**src/rtl/bf16_mult_arbiter_if.sv**
```systemverilog
// ---------------------------------------------------------------------------
// bf16_mult_arbiter_if
//
// Bundles the requester-side handshakes and the shared-multiplier connection
// of bf16_mult_arbiter.
//
//   req_valid  [N_REQ]     requester i presents an operand pair
//   req_a/b    [N_REQ*16]  bf16 operands, lane i at [16i+15:16i]
//   req_ready  [N_REQ]     one-hot grant (accept = valid && ready)
//   resp_valid [N_REQ]     result slot i is full
//   resp_data  [N_REQ*16]  slot i product, same packing as req_a
//   resp_ready [N_REQ]     requester i consumes its result
//   mul_a/b    [16]        operands to the external multiplier
//   mul_c      [16]        product from the external multiplier
//
// Modports:
//   slave  - the arbiter itself
//   master - its environment: the requester lanes plus the multiplier
// ---------------------------------------------------------------------------
interface bf16_mult_arbiter_if #(
  parameter int N_REQ = 4
);

  logic [N_REQ-1:0]    req_valid;
  logic [N_REQ*16-1:0] req_a;
  logic [N_REQ*16-1:0] req_b;
  logic [N_REQ-1:0]    req_ready;
  logic [N_REQ-1:0]    resp_valid;
  logic [N_REQ*16-1:0] resp_data;
  logic [N_REQ-1:0]    resp_ready;
  logic [15:0]         mul_a;
  logic [15:0]         mul_b;
  logic [15:0]         mul_c;

  modport slave (
    input  req_valid, req_a, req_b, resp_ready, mul_c,
    output req_ready, resp_valid, resp_data, mul_a, mul_b
  );

  modport master (
    output req_valid, req_a, req_b, resp_ready, mul_c,
    input  req_ready, resp_valid, resp_data, mul_a, mul_b
  );

endinterface

```
**src/rtl/bf16_mult_arbiter.sv**
```systemverilog
// ---------------------------------------------------------------------------
// bf16_mult_arbiter
//
// Shares one registered bf16 multiplier (instantiated outside this block)
// among N_REQ requesters. Each cycle at most one eligible requester is
// granted in round-robin order; its operands are steered onto mul_a/mul_b
// and its ID travels down a LAT-deep tag pipeline alongside the multiplier.
// When the tag emerges, mul_c is captured into that requester's one-entry
// result slot and held there until the requester takes it.
//
// Ports:
//   clk  - clock, all state on the rising edge
//   rst  - synchronous, active-high reset
//   bus  - bf16_mult_arbiter_if.slave (request/response handshakes and the
//          multiplier operand/product wires)
//
// Parameters:
//   N_REQ - number of requesters, 2..8
//   LAT   - multiplier latency from operand sample edge to valid product, >=1
// ---------------------------------------------------------------------------
module bf16_mult_arbiter #(
  parameter int N_REQ = 4,
  parameter int LAT   = 1
) (
  input  logic                      clk,
  input  logic                      rst,
  bf16_mult_arbiter_if.slave        bus
);

  localparam int IDW = (N_REQ > 1) ? $clog2(N_REQ) : 1;

  // -------------------------------------------------------------------------
  // State
  // -------------------------------------------------------------------------
  logic [IDW-1:0]   rr_reg;
  logic [IDW-1:0]   rr_next;
  logic [N_REQ-1:0] pending_reg;
  logic [N_REQ-1:0] pending_next;
  logic [N_REQ-1:0] resp_valid_reg;
  logic [N_REQ-1:0] resp_valid_next;
  logic [15:0]      slot_reg [N_REQ];

  logic             tag_vld_reg [LAT];
  logic [IDW-1:0]   tag_id_reg  [LAT];

  // -------------------------------------------------------------------------
  // Arbitration
  // -------------------------------------------------------------------------
  logic [N_REQ-1:0] elig;
  logic [N_REQ-1:0] grant;
  logic             accept;
  logic [IDW-1:0]   gnt_id;
  int               idx;

  // A lane with an operation in flight or an unconsumed result is not
  // eligible. pending only clears on the handshake edge, so a lane is never
  // re-granted in the same cycle its result is taken.
  assign elig = bus.req_valid & ~pending_reg;

  // Scan from rr upward, wrapping; the first eligible lane wins. Only valid
  // and pending feed this, never the operand data, so req_ready has no path
  // from req_a/req_b.
  always_comb begin
    accept = 1'b0;
    gnt_id = '0;
    idx    = 0;
    for (int k = 0; k < N_REQ; k++) begin
      idx = (int'(rr_reg) + k) % N_REQ;
      if (!accept && elig[idx[IDW-1:0]]) begin
        accept = 1'b1;
        gnt_id = idx[IDW-1:0];
      end
    end
    // Nothing may be granted while reset is held.
    if (rst) begin
      accept = 1'b0;
      gnt_id = '0;
    end
  end

  for (genvar gi = 0; gi < N_REQ; gi++) begin : g_grant
    assign grant[gi] = accept && (gnt_id == IDW'(gi));
  end

  assign bus.req_ready = grant;

  // Pointer moves just past the lane that was accepted; unchanged otherwise.
  always_comb begin
    rr_next = rr_reg;
    if (accept) begin
      if (gnt_id == IDW'(N_REQ - 1)) begin
        rr_next = '0;
      end else begin
        rr_next = gnt_id + IDW'(1);
      end
    end
  end

  // -------------------------------------------------------------------------
  // Issue: granted lane's operands, zero when idle.
  // -------------------------------------------------------------------------
  logic [15:0] mul_a_c;
  logic [15:0] mul_b_c;

  always_comb begin
    mul_a_c = 16'h0000;
    mul_b_c = 16'h0000;
    for (int k = 0; k < N_REQ; k++) begin
      if (grant[k]) begin
        mul_a_c = bus.req_a[16*k +: 16];
        mul_b_c = bus.req_b[16*k +: 16];
      end
    end
  end

  assign bus.mul_a = mul_a_c;
  assign bus.mul_b = mul_b_c;

  // -------------------------------------------------------------------------
  // Tag pipeline: mirrors the multiplier's latency so the product that
  // appears on mul_c can be routed back to the lane that issued it.
  // -------------------------------------------------------------------------
  for (genvar gi = 0; gi < LAT; gi++) begin : g_tag
    always_ff @(posedge clk) begin
      if (rst) begin
        tag_vld_reg[gi] <= 1'b0;
        tag_id_reg[gi]  <= '0;
      end else if (gi == 0) begin
        tag_vld_reg[gi] <= accept;
        tag_id_reg[gi]  <= gnt_id;
      end else begin
        tag_vld_reg[gi] <= tag_vld_reg[(gi > 0) ? gi - 1 : 0];
        tag_id_reg[gi]  <= tag_id_reg[(gi > 0) ? gi - 1 : 0];
      end
    end
  end

  logic           ret_vld;
  logic [IDW-1:0] ret_id;

  assign ret_vld = tag_vld_reg[LAT-1];
  assign ret_id  = tag_id_reg[LAT-1];

  // -------------------------------------------------------------------------
  // Result slots
  // -------------------------------------------------------------------------
  logic [N_REQ-1:0] slot_we;
  logic [N_REQ-1:0] resp_hs;

  for (genvar gi = 0; gi < N_REQ; gi++) begin : g_lane
    assign slot_we[gi] = ret_vld && (ret_id == IDW'(gi));
    assign resp_hs[gi] = resp_valid_reg[gi] && bus.resp_ready[gi];
    assign bus.resp_data[16*gi +: 16] = slot_reg[gi];
  end

  assign bus.resp_valid = resp_valid_reg;

  // A grant and a handshake never hit the same lane on one edge (grant needs
  // !pending, handshake needs a full slot, which implies pending). Likewise a
  // return and a handshake cannot coincide on a lane, since the return is
  // what fills the slot. The if/else ordering below is therefore only a
  // tie-break that never fires.
  always_comb begin
    pending_next    = pending_reg;
    resp_valid_next = resp_valid_reg;
    for (int k = 0; k < N_REQ; k++) begin
      if (grant[k]) begin
        pending_next[k] = 1'b1;
      end else if (resp_hs[k]) begin
        pending_next[k] = 1'b0;
      end
      if (slot_we[k]) begin
        resp_valid_next[k] = 1'b1;
      end else if (resp_hs[k]) begin
        resp_valid_next[k] = 1'b0;
      end
    end
  end

  always_ff @(posedge clk) begin
    if (rst) begin
      rr_reg         <= '0;
      pending_reg    <= '0;
      resp_valid_reg <= '0;
      for (int k = 0; k < N_REQ; k++) begin
        slot_reg[k] <= 16'h0000;
      end
    end else begin
      rr_reg         <= rr_next;
      pending_reg    <= pending_next;
      resp_valid_reg <= resp_valid_next;
      // Products are stored bit-exact; Inf/NaN/zero are not interpreted.
      for (int k = 0; k < N_REQ; k++) begin
        if (slot_we[k]) begin
          slot_reg[k] <= bus.mul_c;
        end
      end
      // A product returning to a lane whose slot is still full would be lost.
      if (ret_vld) begin
        assert (!resp_valid_reg[ret_id]);
      end
    end
  end

endmodule
```
**src/flat_wrapper.sv**
```systemverilog
// flat-port wrapper written by rule: the top's interface ports become plain ports
module bf16_mult_arbiter_flat 
#(
  parameter int N_REQ = 4,
  parameter int LAT   = 1
)
  (clk, rst, bus_req_valid, bus_req_a, bus_req_b, bus_resp_ready, bus_mul_c, bus_req_ready, bus_resp_valid, bus_resp_data, bus_mul_a, bus_mul_b);
  bf16_mult_arbiter_if #(.N_REQ(N_REQ)) bus_i ();
  input  logic clk;
  input  logic rst;
  input wire logic [$bits(bus_i.req_valid)-1:0] bus_req_valid;
  input wire logic [$bits(bus_i.req_a)-1:0] bus_req_a;
  input wire logic [$bits(bus_i.req_b)-1:0] bus_req_b;
  input wire logic [$bits(bus_i.resp_ready)-1:0] bus_resp_ready;
  input wire logic [$bits(bus_i.mul_c)-1:0] bus_mul_c;
  output wire logic [$bits(bus_i.req_ready)-1:0] bus_req_ready;
  output wire logic [$bits(bus_i.resp_valid)-1:0] bus_resp_valid;
  output wire logic [$bits(bus_i.resp_data)-1:0] bus_resp_data;
  output wire logic [$bits(bus_i.mul_a)-1:0] bus_mul_a;
  output wire logic [$bits(bus_i.mul_b)-1:0] bus_mul_b;
  assign bus_i.req_valid = bus_req_valid;
  assign bus_i.req_a = bus_req_a;
  assign bus_i.req_b = bus_req_b;
  assign bus_i.resp_ready = bus_resp_ready;
  assign bus_i.mul_c = bus_mul_c;
  assign bus_req_ready = bus_i.req_ready;
  assign bus_resp_valid = bus_i.resp_valid;
  assign bus_resp_data = bus_i.resp_data;
  assign bus_mul_a = bus_i.mul_a;
  assign bus_mul_b = bus_i.mul_b;
  bf16_mult_arbiter #(.N_REQ(N_REQ), .LAT(LAT)) u_core (.clk(clk), .rst(rst), .bus(bus_i));
endmodule
```
**config.mk**
```make
export PLATFORM = ihp-sg13g2
export DESIGN_NAME = bf16_mult_arbiter_flat
export DESIGN_NICKNAME = d
export VERILOG_FILES = /design/src/rtl/bf16_mult_arbiter_if.sv /design/src/rtl/bf16_mult_arbiter.sv /design/src/flat_wrapper.sv
export SDC_FILE = /design/constraint.sdc
export NUM_CORES = 1
export LEC_CHECK = 0
export ABC_AREA = 1
export BUFFER_PORTS_ARGS = -buffer_cell sg13g2_buf_4
export CORE_ASPECT_RATIO = 1.25
export CORE_MARGIN = 17
export CORE_UTILIZATION = 53
export CTS_BUF_LIST = sg13g2_buf_16
export DETAILED_ROUTE_END_ITERATION = 8
export PLACE_DENSITY = 0.92
export SLEW_MARGIN = 20
export SYNTH_ARGS = -nofsm -noshare
export SYNTH_HDL_FRONTEND = slang
export SYNTH_SLANG_ARGS = --single-unit
export TNS_END_PERCENT = 30
```
**constraint.sdc**
```tcl
create_clock -name clk -period 2.2 [get_ports clk]
set_clock_uncertainty 0.2 [all_clocks]
set_input_delay 0.11 -clock clk [delete_from_list [all_inputs] [get_ports clk]]
set_output_delay 0.11 -clock clk [all_outputs]
set_load 0.02 [all_outputs]
```
==> flow_metrics.tcl, run 1 <==
set metrics [dict create \
    cellPowerDensity_nw_per_um2 587 \
    finalInstanceArea_um2 14600 \
    synth-seq-cells 77 \
    internal_power_mw 5.43 \
    ys_top_cells_by_count "nand2_1 (137), inv_1 (80), nor2b_1 (78)" \
    power_frac_comb_pct 54.5 \
    wl_metal4_mm 3.39 \
    layout-drive-gt1-share_pct 37.8 \
    synth.most_common_cell "nand2_1" \
    rsz0062_at_grt "yes" \
    dp_hpwl_mm 22.8 \
    grt_max_degree 17 \
    cts_buffers 17 \
    grt-ovfl-total 0 \
    crit_fanout 7 \
    cp.required_ps 1890 \
    cts.sinks 77 \
    outcome "complete, but fails checks" \
    power_mw 8.58 \
    largest_register_ffs 64 \
    drc 0 \
    final_cells 1052 \
    violations "max-fanout violations" \
    start_util_pct 55.0 \
    num-nets-final 1205 \
    dieHeight_um 178 \
    drv_fanout 1 \
    synth.area.top_cells "dfrbpq_1 (43%), nand2_1 (11%), nor2b_1 (8.0%), o21ai_1 (7.3%), nor3_2 (5.6%)" \
    start_kind "register" \
    power_frac_seq_pct 26.7 \
    grt-busiest-layer "Metal2" \
    max_slew.worst_pin.slew_ps 348 \
    ir_drop_uv 14100 \
    syn_area_per_cell_um2 13.9 \
    htreeDepth 4 \
    min_period_over_period_pct 99.1 \
    holdWs_ps 30.6 \
    routed_wl_mm 34.1 \
    clk_pin_slew_worst_paths_ps 20 \
    clk_path_buf_depth 2 \
    area_growth_pct 66.0 \
    fp-row-count 37 \
    synthDistinctLibCells 28 \
    min_from "rst" \
    worst_r2r_startpoint "u_core.rr_reg[0]" \
    clk_latency_ps 220 \
    antenna_found_initial 0 \
    timing.rr.end "u_core.pending_reg[2]" \
    synth_top_area_share_pct 42.8 \
    num-fill-cells 392 \
    clockRootBuffer "buf_16" \
    max_cap_viol_count 0 \
    switchingPower_mw 3.15 \
    setup_viol 0 \
    drtIter0Drc 599 \
    ant_nets 0 \
    grt_pass1_wl_mm 47.9 \
    max_freq_mhz 459 \
    place_area_um2 13000 \
    yosysWarningCount 1 \
    antennaDiodeCount 0 \
    min_path_type "in -> reg" \
    reg2reg_depth 13 \
    synth_area_um2 8820 \
    min_path_cells 3 \
    viasPerCell 5.80 \
    portBuffers 257 \
    final_max_slew_viol_count 0 \
    synth_cells 636 \
    wl_per_cell_um 32.4 \
    core-area_um2 16000 \
    gp_congestion 0.640 \
    use_metal3_pct 24.7 \
    drt-pass1-iter-count 5 \
    synth_ff_type "dfrbpq_1" \
    worst-r2r-setup-slack_ps 400 \
    grt_pass1_vias 6026 \
    worst_setup_path_end_kind "output port" \
    metal4_usage_pct 3.19 \
    num_tap_cells 0 \
    dieWidth_um 149 \
    synth.largest_area_cell "dfrbpq_1" \
    leakagePower_nw 276 \
    crit_start "u_core.rr_reg[1]" \
    min_to "u_core.pending_reg[3]" \
    clock_power_share_pct 18.8 \
    dieArea_um2 26600 \
    wl_metal2_mm 16.3 \
    vias 6104 \
    yosysSeqAreaShare_pct 42.8 \
    swShare_pct 36.7 \
    post-place-cells 988 \
    cts_tree "done" \
    worstPathArrival_ps 1870 \
    crit_type "reg -> out" \
    wl_metal3_mm 14.4 \
    slew_headroom_pct 86.1 \
    track_usage_pct 16.8 \
    metal2_usage_pct 41.6 \
    ios 258 \
    fin_crit_ps 2180 \
    timing_hold_violations_final 0 \
]
[final cells by class]
cell class | instances | area (µm²) | area share, %
clock buffer | 17 | 771 | 5.27
clock inverter | 3 | 16.3 | 0.112
inverter | 83 | 464 | 3.17
multi-input combinational | 444 | 4160 | 28.4
sequential | 77 | 3770 | 25.8
tie | 77 | 559 | 3.82
timing repair buffer | 351 | 4890 | 33.4
[layer usage]
metal	share of wire [%]	up-vias
Metal5	0.070	-
Metal4	9.9	2
Metal3	42	429
Metal2	48	2859
Metal1	-	2814
[worst max-delay path by stage]
stage,to
floorplan,bus_mul_a[3]
global placement,bus_mul_a[10]
detailed placement,bus_mul_a[8]
CTS,bus_mul_a[10]
global route,bus_mul_a[7]
finish,bus_mul_a[10]
[timing repair]
item	4_1_cts	5_1_grt
gates resized for setup	11	71
pin swaps	1	14
setup endpoints to repair	32	34
hold buffers	20	0
hold endpoints to repair	71	0
setup buffers	4	20
[power by group through the flow]
stage               registers [mW]  logic [mW]  clock network (mW)
floorplan                     2.34        2.43                   0
global placement              2.27        3.69                   0
detailed placement            2.28        3.81                   0
CTS                           2.27        3.96                1.58
global route                  2.30        4.94                1.66
finish                        2.29        4.68                1.62
[worst max-delay path, cell delays in order (launching register included)]
cell	delay (ps)
dfrbpq_1	200
xnor2_1	160
inv_2	70
nand3_1	140
nand2_2	100
nand2_1	110
nand2_1	70
nand2_2	50
nor2_2	140
buf_8	120
buf_4	110
nand3_1	110
nor2b_1	110
nand2_1	60
buf_4	110
[layout by cell type (no fill, tap or decap), types with 33 or more instances in the layout]
cell	Yosys	routed
tiehi	1	77
dfrbpq_1	77	76
buf_1	9	45
nor2_1	41	33
nor2b_1	78	68
o21ai_1	71	71
nand2_1	137	124
inv_1	80	83
nand3_1	38	38
buf_4	2	264
[through the flow]
step | utilization (%) | TNS (ps) | setup slack [ps]
after floorplan | - | 0 | 598
after global placement | 80.8 | 0 | 175
after detailed placement | 80.8 | 0 | 87.3
after CTS | 88.2 | 0 | 17.7
after global routing | 91.2 | -1780 | -86.2
final | 91.2 | 0 | 19.2
[logic make-up after synthesis]
kind of cell / after synthesis / synth area share (%)
flops: 77 / 42.8
other cells: 1 / 0.0823
buf+inv: 114 / 11.3
simple gates: 361 / 37.0
compound gates: 82 / 8.66
xor+xnor: 1 / 0.165
(Power assumes the default switching activity.)
==> inputs of run 2 (changes only) <==
Clock period 2.2 ns to 2.65 ns, I/O delays scaled along.
==> flow_metrics.tcl, run 2 (same netlist as run 1, synthesis figures left out) <==
set metrics [dict create \
    grt_max_degree 17 \
    largest_register_ffs 64 \
    layout-drive-gt1-share_pct 33.3 \
    start_util_pct 55.0 \
    finalInstanceArea_um2 14100 \
    clock_power_share_pct 20.7 \
    grt-ovfl-total 0 \
    grt_pass1_vias 5915 \
    ios 258 \
    ir_drop_uv 9350 \
    dp_hpwl_mm 23.2 \
    clk_latency_ps 220 \
    power_frac_seq_pct 29.1 \
    place_area_um2 12900 \
    power_frac_comb_pct 50.2 \
    num-fill-cells 465 \
    swShare_pct 37.5 \
    dieHeight_um 178 \
    worstPathArrival_ps 2160 \
    layout_commonest_cell "buf_4" \
    ant_nets 0 \
    final_cell_mix "buf_4 (259), nand2_1 (137), inv_1 (83)" \
    num_tap_cells 0 \
    final_max_slew_viol_count 0 \
    antennaDiodeCount 0 \
    drtIter0Drc 520 \
    timing_hold_violations_final 0 \
    fp-row-count 37 \
    area_growth_pct 59.6 \
    outcome "complete, but fails checks" \
    leakagePower_nw 291 \
    track_usage_pct 16.9 \
    min_period_over_period_pct 94.2 \
    vias 5980 \
    max_slew.worst_pin.slew_ps 370 \
    portBuffers 257 \
    gp_congestion 0.636 \
    cts.sinks 77 \
    clk_path_buf_depth 2 \
    drc 0 \
    cts_buffers 17 \
    crit_type "reg -> out" \
    violations "max-fanout violations" \
    tns_ps 0 \
    clk_pin_slew_worst_paths_ps 20 \
    power_mw 6.54 \
    max_freq_mhz 400 \
    fin_crit_ps 2500 \
    num-nets-final 1181 \
    cellPowerDensity_nw_per_um2 465 \
    dieWidth_um 149 \
    slew_headroom_pct 85.3 \
    clockRootBuffer "buf_16" \
    antenna_found_initial 0 \
    dieArea_um2 26600 \
    min_path_type "reg -> reg" \
    internal_power_mw 4.09 \
    crit_fanout 8 \
    drv_fanout 1 \
    routed_wl_mm 33.4 \
    grt_pass1_wl_mm 47.8 \
    htreeDepth 4 \
    viasPerCell 5.82 \
    drt-pass1-iter-count 5 \
    worst_setup_path_end_kind "output port" \
    fin_util_pct 87.7 \
    max_cap_viol_count 0 \
    start_kind "register" \
    wl_per_cell_um 32.5 \
    holdWs_ps 93.9 \
    rsz0062_at_grt "yes" \
    cts_tree "done" \
    core-area_um2 16000 \
    cp.required_ps 2320 \
    switchingPower_mw 2.46 \
    setup_viol 0 \
]
run 2: cell count changes in the layout (fill, tap and decap cells not counted), moves of 2 or more:
| cell | change |
|---|---|
| buf_1 | -2 |
| nand2_2 | -13 |
| nor2_2 | -8 |
| nor2b_1 | +10 |
| nor2_1 | +8 |
| buf_4 | -5 |
| buf_8 | -14 |
| buf_2 | -4 |
| nor2b_2 | -10 |
| nand2_1 | +13 |
run 2: repair_timing:
action	CTS	global route
endpoints found under the hold margin	63	0
hold buffers	21	0
endpoints found under the setup margin	0	9
setup buffers	0	3
resized for setup	0	3
run 2: critical path, stage by stage (launching register included):
cell	delay, ps
dfrbpq_1	220
buf_1	160
inv_4	70
nand3_1	70
nand2_1	120
nand2_1	80
o21ai_1	60
nand2_1	60
nand3_1	290
nor2_2	260
inv_4	70
buf_1	210
nor2b_2	90
nor2_1	60
nand2_1	50
buf_4	100
run 2: power groups by stage:
stage               Combinational [mW]  Sequential, mW  Clock, mW
floorplan                         2.02            1.94          0
global placement                  3.05            1.89          0
detailed placement                3.14            1.90          0
CTS                               3.19            1.90       1.33
global route                      3.51            1.91       1.40
finish                            3.28            1.90       1.36
run 2: worst paths after layout:
kind                            slack, ps              startpoint                     end  depth (start not counted)
worst min-delay path                   90  u_core.slot_reg[2][14]  u_core.slot_reg[2][14]                          2
worst max-delay path                  150        u_core.rr_reg[0]            bus_mul_b[5]                         15
worst max register to register        600        u_core.rr_reg[0]        u_core.rr_reg[1]                         12
worst min register to register         90  u_core.slot_reg[2][14]  u_core.slot_reg[2][14]                          2
run 2: routing by layer:
layer	vias up	track usage [%]	routed length (µm)
Metal1	2751	-	-
Metal2	2815	41.4	15400
Metal3	412	24.9	14500
Metal4	2	3.65	3560
Metal5	-	0	6
run 2: final cells by class:
type	count	area (µm²)	share of cell area, %
repair buffers	327	4450	31.6
multi-input cells	444	4040	28.7
flip-flops and latches	77	3770	26.8
clock buffers	17	771	5.48
tie cells	77	559	3.97
inverters	83	464	3.30
clock inverters	3	16.3	0.116
run 2: through the flow:
stage | setup WS, ps | instances
final | 153 | 1028
after global routing | -4.78 | 1028
after CTS | 213 | 1025
after detailed placement | 438 | 984
after global placement | 526 | 984
after floorplan | 1030 | 712
==> inputs of run 3 (changes only) <==
Settings changed: ABC_AREA 1 to default, CORE_UTILIZATION 53 to 50, PLACE_DENSITY 0.92 to 0.91.
Clock period 2.65 ns to 3 ns, I/O delays scaled along.
==> flow_metrics.tcl, run 3 <==
set metrics [dict create \
    outcome "complete, but fails checks" \
    violations "max-fanout violations" \
    cts.sinks 77 \
    syn_area_per_cell_um2 16.7 \
    yosysSeqAreaShare_pct 51.4 \
    dieWidth_um 142 \
    crit_chain "nor2b_1 > o21ai_1 > a21oi_2 > buf_1 > nor2b_1 > buf_1 > buf_1 > a221oi_1 > a21oi_1 > buf_4" \
    num-fill-cells 378 \
    clock_power_share_pct 32.9 \
    rsz0062_at_grt "no" \
    crit_start "u_core.rr_reg[1]" \
    clk_latency_ps 210 \
    power_frac_comb_pct 24.3 \
    drv_fanout 1 \
    num-nets-final 981 \
    worstPathArrival_ps 2100 \
    max_slew.worst_pin.slew_ps 401 \
    layout-drive-gt1-share_pct 34.3 \
    final_max_slew_viol_count 0 \
    power_mw 3.55 \
    final_cell_mix "buf_4 (257), dfrbpq_1 (77), tiehi (77)" \
    wl_metal3_mm 11.6 \
    num_tap_cells 0 \
    area_growth_pct 72.2 \
    worstSetupEndpoint "bus_mul_b[1]" \
    cp_top_family "buffers and inverters" \
    cts_buffers 17 \
    dieArea_um2 24100 \
    ios 258 \
    synth_area_um2 7340 \
    tns_ps 0 \
    leakagePower_nw 262 \
    min_path_type "reg -> reg" \
    crit_type "reg -> out" \
    drt-pass1-iter-count 5 \
    swShare_pct 23.9 \
    antennaDiodeCount 0 \
    antenna_found_initial 0 \
    power_frac_seq_pct 42.8 \
    timing.rr.end "u_core.pending_reg[0]" \
    internal_power_mw 2.70 \
    wl_per_cell_um 35.6 \
    portBuffers 257 \
    synth-seq-cells 77 \
    synth_ff_type "dfrbpq_1" \
    grt_pass1_wl_mm 42.3 \
    htreeDepth 4 \
    synth.largest_area_cell "dfrbpq_1" \
    largest_register_ffs 64 \
    critPathMaxStageDelay_ps 250 \
    start_kind "register" \
    grt-ovfl-total 0 \
    dieHeight_um 169 \
    yosysWarningCount 1 \
    grt_pass1_vias 5059 \
    start_util_pct 51.3 \
    worst_setup_path_end_kind "output port" \
    synth_cells 439 \
    slew_headroom_pct 84.0 \
    max_freq_mhz 408 \
    track_usage_pct 16.4 \
    dp_hpwl_mm 20.5 \
    drtIter0Drc 515 \
    cp.required_ps 2650 \
    synthDistinctLibCells 26 \
    min_period_over_period_pct 81.6 \
    drc 0 \
    vias 5250 \
    ys_top_cells_by_count "dfrbpq_1 (77), inv_1 (69), a22oi_1 (66)" \
    fp-row-count 35 \
    cts_tree "done" \
    worst_path_most_repeated_cell "buf_1" \
    cp.depth 10 \
    grt_max_degree 17 \
    viasPerCell 6.34 \
    wl_metal2_mm 15.1 \
    clk_path_buf_depth 2 \
    cellPowerDensity_nw_per_um2 281 \
    worst-path-buf-inv 4 \
    core-area_um2 14300 \
    clk_pin_slew_worst_paths_ps 20 \
    wl_metal4_mm 2.72 \
    worst-r2r-setup-slack_ps 1210 \
    ant_nets 0 \
    clockRootBuffer "buf_16" \
    critPathSlowestCell "nor2b_1" \
    fin_crit_ps 2450 \
    cts_resized 0 \
    layout_commonest_cell "buf_4" \
    timing_hold_violations_final 0 \
    setup_viol 0 \
    max_cap_viol_count 0 \
    synth.area.top_cells "dfrbpq_1 (51%), a22oi_1 (9.8%), a221oi_1 (6.5%), inv_1 (5.1%), a21oi_1 (4.5%)" \
    synth_top_area_share_pct 51.4 \
    gp_congestion 0.695 \
    switchingPower_mw 0.848 \
    ir_drop_uv 2630 \
    crit_fanout 8 \
    reg2reg_depth 8 \
    synth.most_common_cell "dfrbpq_1" \
    worst_r2r_startpoint "u_core.pending_reg[1]" \
    routed_wl_mm 29.5 \
]
[run 3: cells by family (layout without fill, tap and decap cells)]
group,after synthesis,in the layout,synth area share [%]
other cells,1,77,0.0990
compound gates,176,176,26.2
simple gates,80,80,10.2
mux,2,2,0.495
flops,77,77,51.4
buf+inv,103,416,11.5
[run 3: what timing repair did]
action | CTS | global route
hold buffers | 21 | 0
endpoints found under the hold margin | 70 | 0
setup buffers | 0 | 0
[run 3: layer usage]
layer,up-vias,GRT usage [%],part of all wire (%)
Metal5,-,0,0.048
Metal4,4,2.40,9.2
Metal3,350,22.1,39
Metal2,2572,43.6,51
Metal1,2324,-,-
[run 3: per-stage QoR]
| step | hold WS [ps] | setup slack [ps] | utilization, % | area [µm²] | cells |
|---|---|---|---|---|---|
| finish | 110 | 551 | 88.4 | 12600 | 828 |
| global route | 115 | 437 | 88.4 | 12600 | 828 |
| CTS | 103 | 625 | 88.4 | 12600 | 828 |
| detailed placement | 94.7 | 891 | 80.5 | 11500 | 787 |
| global placement | 90.5 | 1010 | 80.5 | 11500 | 787 |
| floorplan | 60.8 | 1560 | - | 7890 | 515 |
[run 3: area by class of cell]
cell class              count  area [µm²]  area share [%]
clock buffers              17         771            6.10
clock inverters             3        16.3           0.129
inverters                  69         376            2.97
multi-input cells         258        2710            21.5
flip-flops and latches     77        3770            29.9
tie cells                  77         559            4.42
repair buffers            327        4430            35.1
[run 3: how the worst min path moves through the flow]
| stage | cells past startpoint | from | to |
|---|---|---|---|
| 6_report | 2 | u_core.slot_reg[2][8] | u_core.slot_reg[2][8] |
| 5_1_grt | 2 | u_core.slot_reg[2][8] | u_core.slot_reg[2][8] |
| 3_5_place_dp | 2 | u_core.slot_reg[1][2] | u_core.slot_reg[1][2] |
| 2_1_floorplan | 2 | bus_mul_c[0] | u_core.slot_reg[0][0] |
| 3_3_place_gp | 2 | u_core.slot_reg[1][0] | u_core.slot_reg[1][0] |
| 4_1_cts | 2 | u_core.slot_reg[2][8] | u_core.slot_reg[2][8] |
[run 3: worst reg2reg max path, delay by kind of cell (launching register included)]
kind	cells	stage delay, ps
AND/OR/NAND/NOR	3	410
flip-flops	1	190
buffers and inverters	2	350
AO/OA/AOI/OAI	3	530
[run 3: power by group through the flow]
stage / logic (mW) / clock network [mW] / registers (mW)
2_1_floorplan: 0.409 / 0 / 1.54
3_3_place_gp: 0.777 / 0 / 1.52
3_5_place_dp: 0.799 / 0 / 1.52
4_1_cts: 0.833 / 1.17 / 1.51
5_1_grt: 0.909 / 1.21 / 1.52
6_report: 0.860 / 1.17 / 1.52
